<file path="src/rtl/dds_cmd_ctrl.sv">
// Command-stream controller for the multi-table DDS core: shadow/active
// frequency and phase registers, table selection and table-reload sequencing.
//
// state      | meaning
// S_IDLE     | decode command headers
// S_FREQ_PL  | wait for the SET_FREQ payload word
// S_LD_SETUP | one dead cycle, wr_enable low, so the DDS rebases its write address
// S_LD_DATA  | stream 2**HR table words to the DDS RAM
// S_LD_END   | final write strobe and load_done pulse
module dds_cmd_ctrl #(
  parameter int HORIZON_RESOLUTION = 12,
  parameter int ADDER_LOWBIT       = 20,
  parameter int WAVE_STORE         = 2
) (
  input  logic                     clk,
  input  logic                     rst,
  input  logic                     cmd_valid,
  output logic                     cmd_ready,
  input  logic [31:0]              cmd_data,
  output logic [WAVE_STORE-1:0]    wave_sel,
  output logic [(2**WAVE_STORE)*(HORIZON_RESOLUTION+ADDER_LOWBIT)-1:0] freq_ctrl,
  output logic [(2**WAVE_STORE)*HORIZON_RESOLUTION-1:0]                phase_ctrl,
  output logic                     wr_enable,
  output logic                     wr_valid,
  output logic [31:0]              wr_data,
  output logic                     busy,
  output logic                     load_done,
  output logic                     cmd_err
);

  localparam int HR    = HORIZON_RESOLUTION;
  localparam int FW    = HORIZON_RESOLUTION + ADDER_LOWBIT;
  localparam int NT    = 2 ** WAVE_STORE;
  localparam int CNT_W = HR + 1;
  localparam logic [CNT_W-1:0] LAST_WORD = CNT_W'((2 ** HR) - 1);

  localparam logic [3:0] OP_SET_FREQ  = 4'h1;
  localparam logic [3:0] OP_SET_PHASE = 4'h2;
  localparam logic [3:0] OP_APPLY     = 4'h3;
  localparam logic [3:0] OP_SELECT    = 4'h4;
  localparam logic [3:0] OP_LOAD      = 4'h5;

  typedef enum logic [2:0] {
    S_IDLE,
    S_FREQ_PL,
    S_LD_SETUP,
    S_LD_DATA,
    S_LD_END
  } state_t;

  state_t state, state_nxt;

  logic [FW-1:0]         shadow_freq  [NT];
  logic [HR-1:0]         shadow_phase [NT];
  logic [WAVE_STORE-1:0] disp_sel;
  logic [WAVE_STORE-1:0] hdr_ch;
  logic [CNT_W-1:0]      word_cnt;

  logic [3:0]            op;
  logic [WAVE_STORE-1:0] ch;
  logic [HR-1:0]         arg;
  logic                  xfer;

  assign op   = cmd_data[31:28];
  assign ch   = cmd_data[24 +: WAVE_STORE];
  assign arg  = cmd_data[HR-1:0];
  assign cmd_ready = (state == S_IDLE) || (state == S_FREQ_PL) || (state == S_LD_DATA);
  assign xfer = cmd_valid && cmd_ready;
  assign busy = (state != S_IDLE);

  always_ff @(posedge clk) begin
    if (rst) state <= S_IDLE;
    else     state <= state_nxt;
  end

  always_comb begin
    state_nxt = state;
    wr_enable = 1'b0;
    load_done = 1'b0;
    wave_sel  = disp_sel;
    case (state)
      S_IDLE: begin
        if (xfer && op == OP_SET_FREQ) state_nxt = S_FREQ_PL;
        if (xfer && op == OP_LOAD)     state_nxt = S_LD_SETUP;
      end
      S_FREQ_PL: begin
        if (xfer) state_nxt = S_IDLE;
      end
      S_LD_SETUP: begin
        wave_sel  = hdr_ch;
        state_nxt = S_LD_DATA;
      end
      S_LD_DATA: begin
        wave_sel  = hdr_ch;
        wr_enable = 1'b1;
        if (xfer && word_cnt == LAST_WORD) state_nxt = S_LD_END;
      end
      S_LD_END: begin
        wave_sel  = hdr_ch;
        wr_enable = 1'b1;
        load_done = 1'b1;
        state_nxt = S_IDLE;
      end
      default: state_nxt = S_IDLE;
    endcase
  end

  always_ff @(posedge clk) begin
    if (rst) begin
      for (int i = 0; i < NT; i++) begin
        shadow_freq[i]  <= '0;
        shadow_phase[i] <= '0;
      end
      freq_ctrl  <= '0;
      phase_ctrl <= '0;
      disp_sel   <= '0;
      hdr_ch     <= '0;
      word_cnt   <= '0;
      wr_valid   <= 1'b0;
      wr_data    <= '0;
      cmd_err    <= 1'b0;
    end else begin
      wr_valid <= 1'b0;
      cmd_err  <= 1'b0;
      case (state)
        S_IDLE: begin
          if (xfer) begin
            case (op)
              OP_SET_FREQ:  hdr_ch <= ch;
              OP_SET_PHASE: shadow_phase[ch] <= arg;
              OP_APPLY: begin
                // all tables commit on the same edge
                for (int i = 0; i < NT; i++) begin
                  freq_ctrl[i*FW +: FW]  <= shadow_freq[i];
                  phase_ctrl[i*HR +: HR] <= shadow_phase[i];
                end
              end
              OP_SELECT:    disp_sel <= ch;
              OP_LOAD:      hdr_ch <= ch;
              default:      cmd_err <= 1'b1;
            endcase
          end
        end
        S_FREQ_PL: begin
          if (xfer) shadow_freq[hdr_ch] <= cmd_data[FW-1:0];
        end
        S_LD_SETUP: word_cnt <= '0;
        S_LD_DATA: begin
          if (xfer) begin
            wr_valid <= 1'b1;
            wr_data  <= cmd_data;
            word_cnt <= word_cnt + 1'b1;
          end
        end
        default: ;
      endcase
    end
  end

endmodule
</file>
<file path="config.mk">
export PLATFORM = asap7
export DESIGN_NAME = dds_cmd_ctrl
export DESIGN_NICKNAME = d
export VERILOG_FILES = /design/src/rtl/dds_cmd_ctrl.sv
export SDC_FILE = /design/constraint.sdc
export NUM_CORES = 1
export LEC_CHECK = 0
export BUFFER_PORTS_ARGS = -buffer_cell BUFx2_ASAP7_75t_R
export CAP_MARGIN = 20
export CELL_PAD_IN_SITES_DETAIL_PLACEMENT = 0
export CELL_PAD_IN_SITES_GLOBAL_PLACEMENT = 1
export CORE_UTILIZATION = 46
export CORNER = BC
export CTS_CLUSTER_SIZE = 40
export DETAILED_ROUTE_END_ITERATION = 10
export PLACE_DENSITY_LB_ADDON = 0.1
export SLEW_MARGIN = 20
export SYNTH_ARGS = -nofsm -noshare
export SYNTH_HDL_FRONTEND = slang
export SYNTH_SLANG_ARGS = --single-unit
export TNS_END_PERCENT = 30
</file>
<file path="constraint.sdc">
# times in ps, capacitances in fF
create_clock -name clk -period 240 [get_ports clk]
set_input_delay 12 -clock clk [delete_from_list [all_inputs] [get_ports clk]]
set_output_delay 12 -clock clk [all_outputs]
set_load 2 [all_outputs]
</file>
==> impl_metrics.sql, run 1 <==
INSERT INTO impl_metrics (metric_group, metric, value, unit) VALUES
('finish', 'mostFrequentLayoutCells', 'DFFHQNx1_ASAP7_75t_R, INVx1_ASAP7_75t_R, BUFx2_ASAP7_75t_R, AO21x1_ASAP7_75t_R, OA211x2_ASAP7_75t_R', ''),
('floorplanning', 'design.die.area', '610.8', 'um^2'),
('timing', 'relSlewSlack', '29.55', '%'),
('setup_path', 'endpoint_kind', 'register', ''),
('power_and_ir_drop', 'powerDensity', '17390', 'nW/um^2'),
('timing', 'clock-skew-final', '9.246', 'ps'),
('clock_network', 'worst_skew_pair.late_latency', '72', 'ps'),
('timing', 'final_max_slew_viol_count', '0', ''),
('floorplanning', 'floorplan.io_pins', '251', ''),
('min_path', 'hold_class', 'primary input to register', ''),
('setup_path', 'worst_r2r_path_depth', '8', ''),
('setup_path', 'critical-path-max-stage-delay', '40', 'ps'),
('min_path', 'hold_end', 'shadow_freq[3][15]$_DFFE_PP_', ''),
('clock_network', 'cts-buffers-inserted', '21', ''),
('floorplanning', 'row_count', '83', ''),
('setup_path', 'crit_path_top_delay_cell', 'DFFHQNx1_ASAP7_75t_R', ''),
('route', 'wirelength', '5.894', 'mm'),
('placement', 'preCtsSetupSlack', '10.12', 'ps'),
('floorplanning', 'die_h', '24.72', 'um'),
('clock_network', 'worst_setup_hold_path_clk_slew', '16', 'ps'),
('finish', 'final_nets', '2145', ''),
('synth', 'combined_area_of_all_synthesized_cells', '237.4', 'um^2'),
('finish', 'finalNonFillerCells', '2290', ''),
('power_and_ir_drop', 'ir_worst_vdd', '8014', 'uV'),
('setup_path', 'cp_data_arrival_time', '300', 'ps'),
('timing', 'max_clock_freq', '4236', 'MHz'),
('synth', 'cell_count_after_synthesis', '1820', ''),
('floorplanning', 'core_area', '508.3', 'um^2'),
('synth', 'yosysTopAreaCell', 'DFFHQNx1_ASAP7_75t_R', ''),
('clock_network', 'total_number_of_clock_tree_sinks', '406', ''),
('timing', 'timing.final.setup_violations', '0', ''),
('timing', 'layout_worst_path_cycle_share', '98.36', '%'),
('power_and_ir_drop', 'power.static_leakage', '191.7', 'nW'),
('timing', 'grt_setup_unrepaired', 'true', ''),
('run_status', 'run_status', 'finished, final reports clean', ''),
('synth', 'synth-seq-area-share', '49.88', '%'),
('finish', 'final.fill_count', '2708', ''),
('route', 'ant_nets', '0', ''),
('finish', 'diodes', '0', ''),
('setup_path', 'critPathRequiredTime', '304', 'ps'),
('placement', 'dp_cells', '2109', ''),
('grt', 'grt_max_degree', '89', ''),
('clock_network', 'clock_tree.htree_level_count', '1', ''),
('synth', 'yosysWarningCount', '1', ''),
('grt', 'first_global_vias', '15070', ''),
('timing', 'worstMarginPinSlew', '225.4', 'ps'),
('clock_network', 'cts_tree', 'done', ''),
('min_path', 'timing.hold.worst.start', 'cmd_data[15]', ''),
('placement', 'port_buffers', '250', ''),
('setup_path', 'critPathMaxFanout', '34', ''),
('timing', 'layout_setup_ws', '3.941', 'ps'),
('route', 'drc', '0', ''),
('finish', 'footprint_of_the_multi_input_gates', '88.00', 'um^2'),
('clock_network', 'clock_tree.buffer_depth', '3', ''),
('timing', 'hold_viol_final', '0', ''),
('placement', 'globalplace.congestion', '0.5523', ''),
('grt', 'remaining_global_route_overflow', '0', ''),
('setup_path', 'rrSetupSlack', '4', 'ps'),
('finish', 'layout_commonest_cell', 'DFFHQNx1_ASAP7_75t_R', ''),
('setup_path', 'worstPathCellList', 'BUFx3 > NAND2x1 > OR4x1 > OR3x2 > BUFx6f > OAI21x1 > OA21x2 > BUFx2', ''),
('setup_path', 'timing.rr.start', 'state[1]$_SDFFE_PP0P_', ''),
('floorplanning', 'initial_utilization', '46.70', '%'),
('timing', 'timing.final.crit_period', '236.1', 'ps'),
('synth', 'number_of_synthesized_register_bits', '406', ''),
('route', 'routed_via_density', '7.481', ''),
('setup_path', 'criticalPathCategory', 'register to register', ''),
('floorplanning', 'die_width', '24.72', 'um'),
('synth', 'synth.top_cell.area_share', '49.88', '%'),
('setup_path', 'worstSetupStartpoint', 'state[1]$_SDFFE_PP0P_', ''),
('job', 'cap_violations', '0', ''),
('synth', 'yosys.cell_types.count', '28', '');
registers in the layout, indices dropped and copies added, names as in the netlist:
| register | cells |
|---|---|
| wr_data | 32 |
| wr_valid | 1 |
| hdr_ch | 2 |
| shadow_freq | 128 |
| shadow_phase | 48 |
| disp_sel | 2 |
| freq_ctrl | 128 |
| word_cnt | 13 |
| phase_ctrl | 48 |
| cmd_err | 1 |
| state | 3 |
what timing repair did:
action / 4_1_cts / 5_1_grt
pin swaps: 0 / 1
hold buffers: 143 / 0
setup buffers: 0 / 1
endpoints found under the hold margin: 229 / 0
setup endpoints to repair: 1 / 29
gates resized for setup: 4 / 4
worst max-delay path, delay by kind of cell, from the launching register on:
| family | cells | cell delay [ps] |
|---|---|---|
| flip-flops | 1 | 40 |
| buffers and inverters | 3 | 56 |
| AO/OA/AOI/OAI | 2 | 31 |
| AND/OR/NAND/NOR | 3 | 78 |
final cells by class:
cell class                 instances  area share, %
sequential                       406          43.56
multi-input combinational        838          32.38
timing repair buffer             442          12.71
inverter                         401          6.470
clock buffer                      28          2.640
tap                              166          1.781
clock inverter                     9         0.4507
stage by stage:
step                      hold slack, ps  utilization [%]  total power, mW  setup TNS, ps  instance area (um^2)
after floorplan                    14.63                -            2.930              0                 237.4
after global placement             35.52            49.70            3.006              0                 252.6
after detailed placement           35.61            49.70            3.007              0                 252.6
after CTS                         0.1342            53.41            4.747              0                 271.5
after global routing              0.1141            53.47            4.822         -51.00                 271.8
final                              2.842            53.47            4.727              0                 271.8
where the power goes:
group / leakage (nW) / internal, mW / switching (mW)
registers: 66.9 / 2.60 / 0.0131
logic: 117 / 0.146 / 0.205
clock network: 7.66 / 0.858 / 0.909
layer usage:
layer  vias to the layer above  wire [um]  GRT usage (%)  part of all wire [%]
M7                           -          0              0                     0
M6                           0          0              0                     0
M3                         951       2835          22.51                    48
M1                        6601          -              -                     -
M4                         181        521          2.807                   8.8
M5                           0        144          1.920                   2.4
M2                        9399       2392          27.69                    41
logic make-up after synthesis:
group	after synthesis	share of synthesized area, %
compound gates	738	32.57
xor+xnor	4	0.2703
flops	406	49.88
simple gates	96	4.183
buf+inv	576	13.10
synthesized netlist by cell type (all sizes together):
library cell  count
AND3             28
DFFHQN          406
OA221             1
XOR2              3
OR2               4
OR3              10
OA21            124
BUF             175
XNOR2             1
NOR2              4
NOR3             13
AO32             43
AND5              1
AND2              6
OR4               4
OA211           216
OR5               5
AOI21             3
AND4              2
AO21            247
INV             401
NAND3             2
OAI21           104
NAND2            17
how the worst max path moves through the flow:
stage,end,slack [ps],cells after the start
floorplan,word_cnt[10]$_SDFFE_PP0P_,20,7
global placement,shadow_phase[3][9]$_DFFE_PP_,19,5
detailed placement,shadow_phase[3][7]$_DFFE_PP_,10,5
CTS,wr_enable,0.4,6
global route,wave_sel[0],-7,6
finish,shadow_freq[2][15]$_SDFFCE_PN0P_,4,8
(Power assumes the default switching activity.)
==> run 2, diff against run 1 <==
--- a/config.mk
+++ b/config.mk
@@ -5,11 +5,12 @@
 export SDC_FILE = /design/constraint.sdc
 export NUM_CORES = 1
 export LEC_CHECK = 0
+export ABC_CLOCK_PERIOD_IN_PS = 240
 export BUFFER_PORTS_ARGS = -buffer_cell BUFx2_ASAP7_75t_R
 export CAP_MARGIN = 20
 export CELL_PAD_IN_SITES_DETAIL_PLACEMENT = 0
 export CELL_PAD_IN_SITES_GLOBAL_PLACEMENT = 1
-export CORE_UTILIZATION = 46
+export CORE_UTILIZATION = 35
 export CORNER = BC
 export CTS_CLUSTER_SIZE = 40
 export DETAILED_ROUTE_END_ITERATION = 10
==> impl_metrics.sql, run 2 (synthesis results as in run 1) <==
INSERT INTO impl_metrics (metric_group, metric, value, unit) VALUES
('run_status', 'run_status', 'finished, final reports clean', ''),
('grt', 'gr-usage-all-layers', '9.351', '%'),
('setup_path', 'worstPathCellList', 'BUFx3 > AND4x1 > AND4x2 > BUFx4f > BUFx6f > AO21x1 > OA211x2', ''),
('floorplanning', 'initial_utilization', '35.26', '%'),
('clock_network', 'cts_tree', 'done', ''),
('timing', 'worstMarginPinSlew', '257.7', 'ps'),
('setup_path', 'crit_path_top_delay_cell', 'DFFHQNx1_ASAP7_75t_R', ''),
('route', 'via_count', '17180', ''),
('power_and_ir_drop', 'ir_worst_vdd', '6966', 'uV'),
('timing', 'hold_slack', '2.538', 'ps'),
('grt', 'first_global_vias', '15130', ''),
('floorplanning', 'die_h', '28.04', 'um'),
('finish', 'final.fill_count', '3454', ''),
('timing', 'layout_worst_path_cycle_share', '98.75', '%'),
('floorplanning', 'core_area', '673.2', 'um^2'),
('route', 'routed_via_density', '7.264', ''),
('min_path', 'hold-path-cell-count', '4', ''),
('route', 'drc', '0', ''),
('setup_path', 'r2r_end', 'freq_ctrl[56]$_SDFFE_PP0P_', ''),
('placement', 'globalplace.congestion', '0.5399', ''),
('grt', 'remaining_global_route_overflow', '0', ''),
('route', 'ant_nets', '0', ''),
('finish', 'top_regs', 'freq_ctrl: 128 flops, shadow_freq: 128 flops', ''),
('clock_network', 'clock_tree.buffer_depth', '3', ''),
('setup_path', 'worst_r2r_path_depth', '7', ''),
('grt', 'grt_max_degree', '74', ''),
('floorplanning', 'floorplan.io_pins', '251', ''),
('timing', 'final_max_slew_viol_count', '0', ''),
('clock_network', 'total_number_of_clock_tree_sinks', '406', ''),
('timing', 'timing.final.crit_period', '237.0', 'ps'),
('grt', 'global_route_wire_length_before_repair', '9.252', 'mm'),
('min_path', 'hold_end', 'shadow_phase[1][4]$_SDFFCE_PN0P_', ''),
('finish', 'layout_cell_share_with_drive_strength_beyond_1', '40.11', '%'),
('timing', 'clock-skew-final', '6.551', 'ps'),
('route', 'drt_first_pass_iters', '4', ''),
('finish', 'area_growth_syn_to_layout', '15.82', '%'),
('floorplanning', 'row_count', '96', ''),
('timing', 'relSlewSlack', '19.47', '%'),
('floorplanning', 'die_width', '28.04', 'um'),
('setup_path', 'critical-path-max-stage-delay', '40', 'ps'),
('placement', 'preCtsSetupSlack', '2.225', 'ps'),
('setup_path', 'endpoint_kind', 'register', ''),
('clock_network', 'worst_setup_hold_path_clk_slew', '15', 'ps'),
('finish', 'layout_commonest_cell', 'DFFHQNx1_ASAP7_75t_R', ''),
('clock_network', 'worst_skew_pair.late_latency', '71', 'ps'),
('timing', 'layout_setup_ws', '2.997', 'ps'),
('power_and_ir_drop', 'powerDensity', '18140', 'nW/um^2'),
('job', 'cap_violations', '0', ''),
('finish', 'mostFrequentLayoutCells', 'DFFHQNx1_ASAP7_75t_R, INVx1_ASAP7_75t_R, BUFx2_ASAP7_75t_R, AO21x1_ASAP7_75t_R, OA211x2_ASAP7_75t_R', ''),
('timing', 'hold_viol_final', '0', ''),
('placement', 'hpwlAfterDp', '4.134', 'mm'),
('finish', 'non_filler_cell_area_final', '274.9', 'um^2'),
('clock_network', 'root_buffer', 'BUFx8_ASAP7_75t_R', ''),
('timing', 'max_clock_freq', '4219', 'MHz'),
('min_path', 'hold_class', 'primary input to register', ''),
('setup_path', 'worst_setup_path_start_kind', 'register', ''),
('timing', 'grt_setup_unrepaired', 'true', ''),
('floorplanning', 'design.die.area', '786.3', 'um^2'),
('route', 'wirelength', '6.323', 'mm'),
('timing', 'fin_setup_tns', '0', 'ps'),
('setup_path', 'criticalPathCategory', 'register to register', ''),
('setup_path', 'critPathBufInv', '3', ''),
('min_path', 'timing.hold.worst.start', 'cmd_data[4]', ''),
('route', 'routed_length_per_placed_instance', '2.674', 'um'),
('finish', 'diodes', '0', ''),
('setup_path', 'timing.rr.start', 'state[1]$_SDFFE_PP0P_', ''),
('setup_path', 'critPathRequiredTime', '299', 'ps'),
('clock_network', 'clock_tree.htree_level_count', '1', ''),
('setup_path', 'crit_family', 'simple AND/OR/NAND/NOR gates', ''),
('placement', 'port_buffers', '250', ''),
('power_and_ir_drop', 'power.total', '4.987', 'mW'),
('setup_path', 'cp_data_arrival_time', '296', 'ps'),
('route', 'drt_first_iter_violations', '515', ''),
('finish', 'final_nets', '2144', ''),
('setup_path', 'critPathMaxFanout', '46', ''),
('placement', 'dpl-instance-area', '255.5', 'um^2'),
('setup_path', 'rrSetupSlack', '3', 'ps'),
('timing', 'timing.final.setup_violations', '0', ''),
('power_and_ir_drop', 'power.static_leakage', '193.6', 'nW'),
('clock_network', 'cts-buffers-inserted', '23', '');
## run 2: metrics by stage
step,std cells,utilization [%]
final,2365,40.83
after global routing,2365,40.83
after CTS,2365,40.81
after detailed placement,2194,37.95
after global placement,2194,37.95
after floorplan,1820,-
## run 2: worst max-delay path by stage
stage / from / to / slack, ps / cells past startpoint
after floorplan: state[0]$_SDFFE_PP0P_ / word_cnt[10]$_SDFFE_PP0P_ / 20 / 7
after global placement: state[1]$_SDFFE_PP0P_ / shadow_phase[3][8]$_DFFE_PP_ / 6 / 6
after detailed placement: state[1]$_SDFFE_PP0P_ / shadow_phase[3][8]$_DFFE_PP_ / 2 / 6
after CTS: state[1]$_SDFFE_PP0P_ / wr_enable / 0.3 / 6
after global routing: state[0]$_SDFFE_PP0P_ / wr_enable / -5 / 6
final: state[1]$_SDFFE_PP0P_ / freq_ctrl[56]$_SDFFE_PP0P_ / 3 / 7
## run 2: tightest hold or removal path, delay by kind of cell
kind,cells,cell delay [ps]
AOI/OAI and AO/OA,1,22
buffers and inverters,3,48
## run 2: final cells by class
cell class | count | area, um^2 | area share [%]
inverter | 401 | 17.58 | 6.396
timing repair buffer | 439 | 34.23 | 12.45
multi-input combinational | 838 | 88.02 | 32.02
clock buffer | 36 | 9.258 | 3.368
tap | 241 | 7.028 | 2.556
sequential | 406 | 118.4 | 43.07
clock inverter | 4 | 0.3937 | 0.1432
## run 2: layer usage
| metal | vias to the layer above | global-route usage (%) | wire length (um) |
|---|---|---|---|
| M7 | - | 0 | 0 |
| M6 | 0 | 0 | 0 |
| M5 | 0 | 1.700 | 193 |
| M4 | 199 | 2.198 | 456 |
| M3 | 860 | 18.73 | 3009 |
| M2 | 9521 | 22.91 | 2663 |
| M1 | 6600 | - | - |
## run 2: repair_timing
action	in CTS	in global routing
setup buffers	1	0
setup endpoints to repair	1	85
endpoints found under the hold margin	214	0
gates resized for setup	4	5
pin swaps	1	11
hold buffers	130	0
## run 2: where the power goes
part | internal [mW] | leakage, nW | switching, mW
sequential | 2.60 | 66.9 | 0.0129
combinational | 0.145 | 117 | 0.208
clock | 1.09 | 9.42 | 0.930
==> run 3, diff against run 2 <==
--- a/config.mk
+++ b/config.mk
@@ -5,13 +5,14 @@
 export SDC_FILE = /design/constraint.sdc
 export NUM_CORES = 1
 export LEC_CHECK = 0
-export ABC_CLOCK_PERIOD_IN_PS = 240
+export ABC_CLOCK_PERIOD_IN_PS = 200
 export BUFFER_PORTS_ARGS = -buffer_cell BUFx2_ASAP7_75t_R
 export CAP_MARGIN = 20
 export CELL_PAD_IN_SITES_DETAIL_PLACEMENT = 0
 export CELL_PAD_IN_SITES_GLOBAL_PLACEMENT = 1
 export CORE_UTILIZATION = 35
 export CORNER = BC
+export CTS_BUF_LIST = BUFx4_ASAP7_75t_R BUFx8_ASAP7_75t_R
 export CTS_CLUSTER_SIZE = 40
 export DETAILED_ROUTE_END_ITERATION = 10
 export PLACE_DENSITY_LB_ADDON = 0.1
==> constraint.sdc (replaced) <==
# times in ps, capacitances in fF
create_clock -name clk -period 200 [get_ports clk]
set_input_delay 10 -clock clk [delete_from_list [all_inputs] [get_ports clk]]
set_output_delay 10 -clock clk [all_outputs]
set_load 2 [all_outputs]
==> impl_metrics.sql, run 3 (synthesis results as in run 1) <==
INSERT INTO impl_metrics (metric_group, metric, value, unit) VALUES
('placement', 'hpwlAfterDp', '4.337', 'mm'),
('power_and_ir_drop', 'p_comb_share', '7.2', '%'),
('timing', 'worstMarginPinSlew', '241.1', 'ps'),
('floorplanning', 'row_count', '96', ''),
('timing', 'hold_viol_final', '0', ''),
('floorplanning', 'floorplan.io_pins', '251', ''),
('floorplanning', 'die_width', '28.04', 'um'),
('timing', 'final_max_slew_viol_count', '0', ''),
('grt', 'remaining_global_route_overflow', '0', ''),
('power_and_ir_drop', 'proportion_of_power_drawn_by_the_clock_network', '43.5', '%'),
('clock_network', 'clock_tree.buffer_depth', '3', ''),
('timing', 'grt_setup_unrepaired', 'true', ''),
('setup_path', 'rrSetupSlack', '-22', 'ps'),
('grt', 'grt_max_degree', '73', ''),
('route', 'wirelength', '6.827', 'mm'),
('placement', 'dp_cells', '2237', ''),
('setup_path', 'critPathMaxFanout', '9', ''),
('setup_path', 'crit_family', 'simple AND/OR/NAND/NOR gates', ''),
('finish', 'final_nets', '2230', ''),
('power_and_ir_drop', 'power.total', '6.382', 'mW'),
('timing', 'layout_worst_path_cycle_share', '110.9', '%'),
('finish', 'diodes', '0', ''),
('setup_path', 'endpoint_kind', 'register', ''),
('timing', 'relSlewSlack', '24.67', '%'),
('setup_path', 'worstPathCellList', 'BUFx3 > AND4x1 > AND4x2 > NAND2x2 > BUFx12f > BUFx4 > OA211x2', ''),
('grt', 'gr-usage-all-layers', '10.04', '%'),
('run_status', 'run_status', 'finished, violations left', ''),
('clock_network', 'worst_setup_hold_path_clk_slew', '13', 'ps'),
('clock_network', 'worst_skew_pair.late_latency', '66', 'ps'),
('finish', 'final.fill_count', '3576', ''),
('finish', 'layout_commonest_cell', 'DFFHQNx1_ASAP7_75t_R', ''),
('finish', 'mostFrequentLayoutCells', 'DFFHQNx1_ASAP7_75t_R, INVx1_ASAP7_75t_R, BUFx2_ASAP7_75t_R, AO21x1_ASAP7_75t_R, OA211x2_ASAP7_75t_R', ''),
('run_status', 'failed_checks', 'setup timing', ''),
('floorplanning', 'design.die.area', '786.3', 'um^2'),
('placement', 'globalplace.congestion', '0.5450', ''),
('route', 'drc', '0', ''),
('min_path', 'hold_class', 'primary input to register', ''),
('power_and_ir_drop', 'ir_worst_vdd', '6937', 'uV'),
('setup_path', 'worst_setup_path_start_kind', 'register', ''),
('placement', 'dpl-instance-area', '260.6', 'um^2'),
('timing', 'clock-skew-final', '3.688', 'ps'),
('setup_path', 'crit_path_top_delay_cell', 'AND4x2_ASAP7_75t_R', ''),
('power_and_ir_drop', 'netSwitchingFraction', '22.13', '%'),
('floorplanning', 'initial_utilization', '35.26', '%'),
('timing', 'timing.final.setup_violations', '334', ''),
('finish', 'layout_cell_share_with_drive_strength_beyond_1', '43.27', '%'),
('route', 'routed_via_density', '7.261', ''),
('clock_network', 'root_buffer', 'BUFx8_ASAP7_75t_R', ''),
('clock_network', 'cts_tree', 'done', ''),
('floorplanning', 'core_area', '673.2', 'um^2'),
('power_and_ir_drop', 'reported_net_switching_power', '1.412', 'mW'),
('clock_network', 'cts-buffers-inserted', '50', ''),
('grt', 'global_route_wire_length_before_repair', '9.753', 'mm'),
('power_and_ir_drop', 'power.internal', '4.969', 'mW'),
('timing', 'max_clock_freq', '4511', 'MHz'),
('floorplanning', 'die_h', '28.04', 'um'),
('grt', 'first_global_vias', '15860', ''),
('power_and_ir_drop', 'power.static_leakage', '221.8', 'nW'),
('timing', 'layout_setup_ws', '-21.70', 'ps'),
('timing', 'fin_setup_tns', '-4193', 'ps'),
('finish', 'area_growth_syn_to_layout', '23.01', '%'),
('setup_path', 'criticalPathCategory', 'register to register', ''),
('finish', 'top_regs', 'freq_ctrl: 128 flops, shadow_freq: 128 flops', ''),
('power_and_ir_drop', 'powerDensity', '21860', 'nW/um^2'),
('route', 'drt_first_iter_violations', '488', ''),
('setup_path', 'critPathBufInv', '3', ''),
('finish', 'finalNonFillerCells', '2471', ''),
('power_and_ir_drop', 'seqPwrFrac', '49.3', '%'),
('route', 'via_count', '17940', ''),
('placement', 'preCtsSetupSlack', '-11.45', 'ps'),
('route', 'ant_nets', '0', ''),
('timing', 'timing.final.crit_period', '221.7', 'ps'),
('placement', 'port_buffers', '250', ''),
('job', 'cap_violations', '0', ''),
('route', 'drt_first_pass_iters', '5', ''),
('clock_network', 'total_number_of_clock_tree_sinks', '406', ''),
('finish', 'non_filler_cell_area_final', '292.0', 'um^2'),
('setup_path', 'critPathRequiredTime', '262', 'ps'),
('clock_network', 'clock_tree.htree_level_count', '2', ''),
('setup_path', 'critical-path-max-stage-delay', '42', 'ps'),
('setup_path', 'cp_data_arrival_time', '284', 'ps'),
('route', 'routed_length_per_placed_instance', '2.763', 'um');
-- run 3: cell types whose count changed in the layout (fill, tap and decap cells not counted), moves of 6 or more --
cell	change
BUFx6f_ASAP7_75t_R	+39
BUFx2_ASAP7_75t_R	-41
BUFx8_ASAP7_75t_R	+60
BUFx16f_ASAP7_75t_R	-20
BUFx3_ASAP7_75t_R	+26
BUFx12f_ASAP7_75t_R	+27
BUFx12_ASAP7_75t_R	-6
BUFx4_ASAP7_75t_R	+20
-- run 3: worst paths after layout --
path | startpoint | to | depth (start not counted)
max | state[0]$_SDFFE_PP0P_ | freq_ctrl[52]$_SDFFE_PP0P_ | 7
min | cmd_data[6] | shadow_phase[0][6]$_SDFFCE_PN0P_ | 4
max reg2reg | state[0]$_SDFFE_PP0P_ | freq_ctrl[52]$_SDFFE_PP0P_ | 7
min reg2reg | shadow_phase[3][6]$_DFFE_PP_ | shadow_phase[3][6]$_DFFE_PP_ | 2
-- run 3: repair_timing --
action,4_1_cts,5_1_grt
hold buffers,91,0
setup buffers,18,5
pin swaps,23,22
resized for setup,102,29
endpoints found under the setup margin,200,359
hold endpoints to repair,214,0
gates cloned,20,13
-- run 3: power by group through the flow --
stage          combinational, mW  clock [mW]  sequential, mW
6_report                   0.459        2.78            3.14
5_1_grt                    0.482        2.91            3.14
4_1_cts                    0.455        2.80            3.15
3_5_place_dp               0.397           0            3.24
3_3_place_gp               0.397           0            3.24
2_1_floorplan              0.288           0            3.24
-- run 3: worst reg2reg max path: stages, from the launching register on --
cell,delay [ps]
DFFHQNx1_ASAP7_75t_R,40
BUFx3_ASAP7_75t_R,16
AND4x1_ASAP7_75t_R,25
AND4x2_ASAP7_75t_R,42
NAND2x2_ASAP7_75t_R,22
BUFx12f_ASAP7_75t_R,20
BUFx4_ASAP7_75t_R,31
OA211x2_ASAP7_75t_R,23
-- run 3: stage by stage --
step	hold WS (ps)	utilization [%]
final	2.714	43.37
after global routing	0.9312	43.37
after CTS	0.03669	42.89
after detailed placement	36.27	38.71
after global placement	36.14	38.71
after floorplan	12.63	-
-- run 3: routing by layer --
metal	wire length, um	global-route usage, %	up-vias	share of wire, %
M4	523	2.563	225	7.7
M6	5	0	0	0.073
M2	2829	24.11	10040	41
M3	3273	20.12	883	48
M1	-	-	6791	-
M5	194	2.114	4	2.8
M7	0	0	-	0
-- run 3: area by class of cell --
type	instances	area, um^2	share of cell area, %
Sequential cell	406	118.4	40.55
Timing Repair Buffer	497	46.79	16.02
Clock buffer	82	12.96	4.439
Inverter	401	17.60	6.027
Clock inverter	5	0.3062	0.1049
Tap cell	241	7.028	2.407
Multi-Input combinational cell	839	88.91	30.45
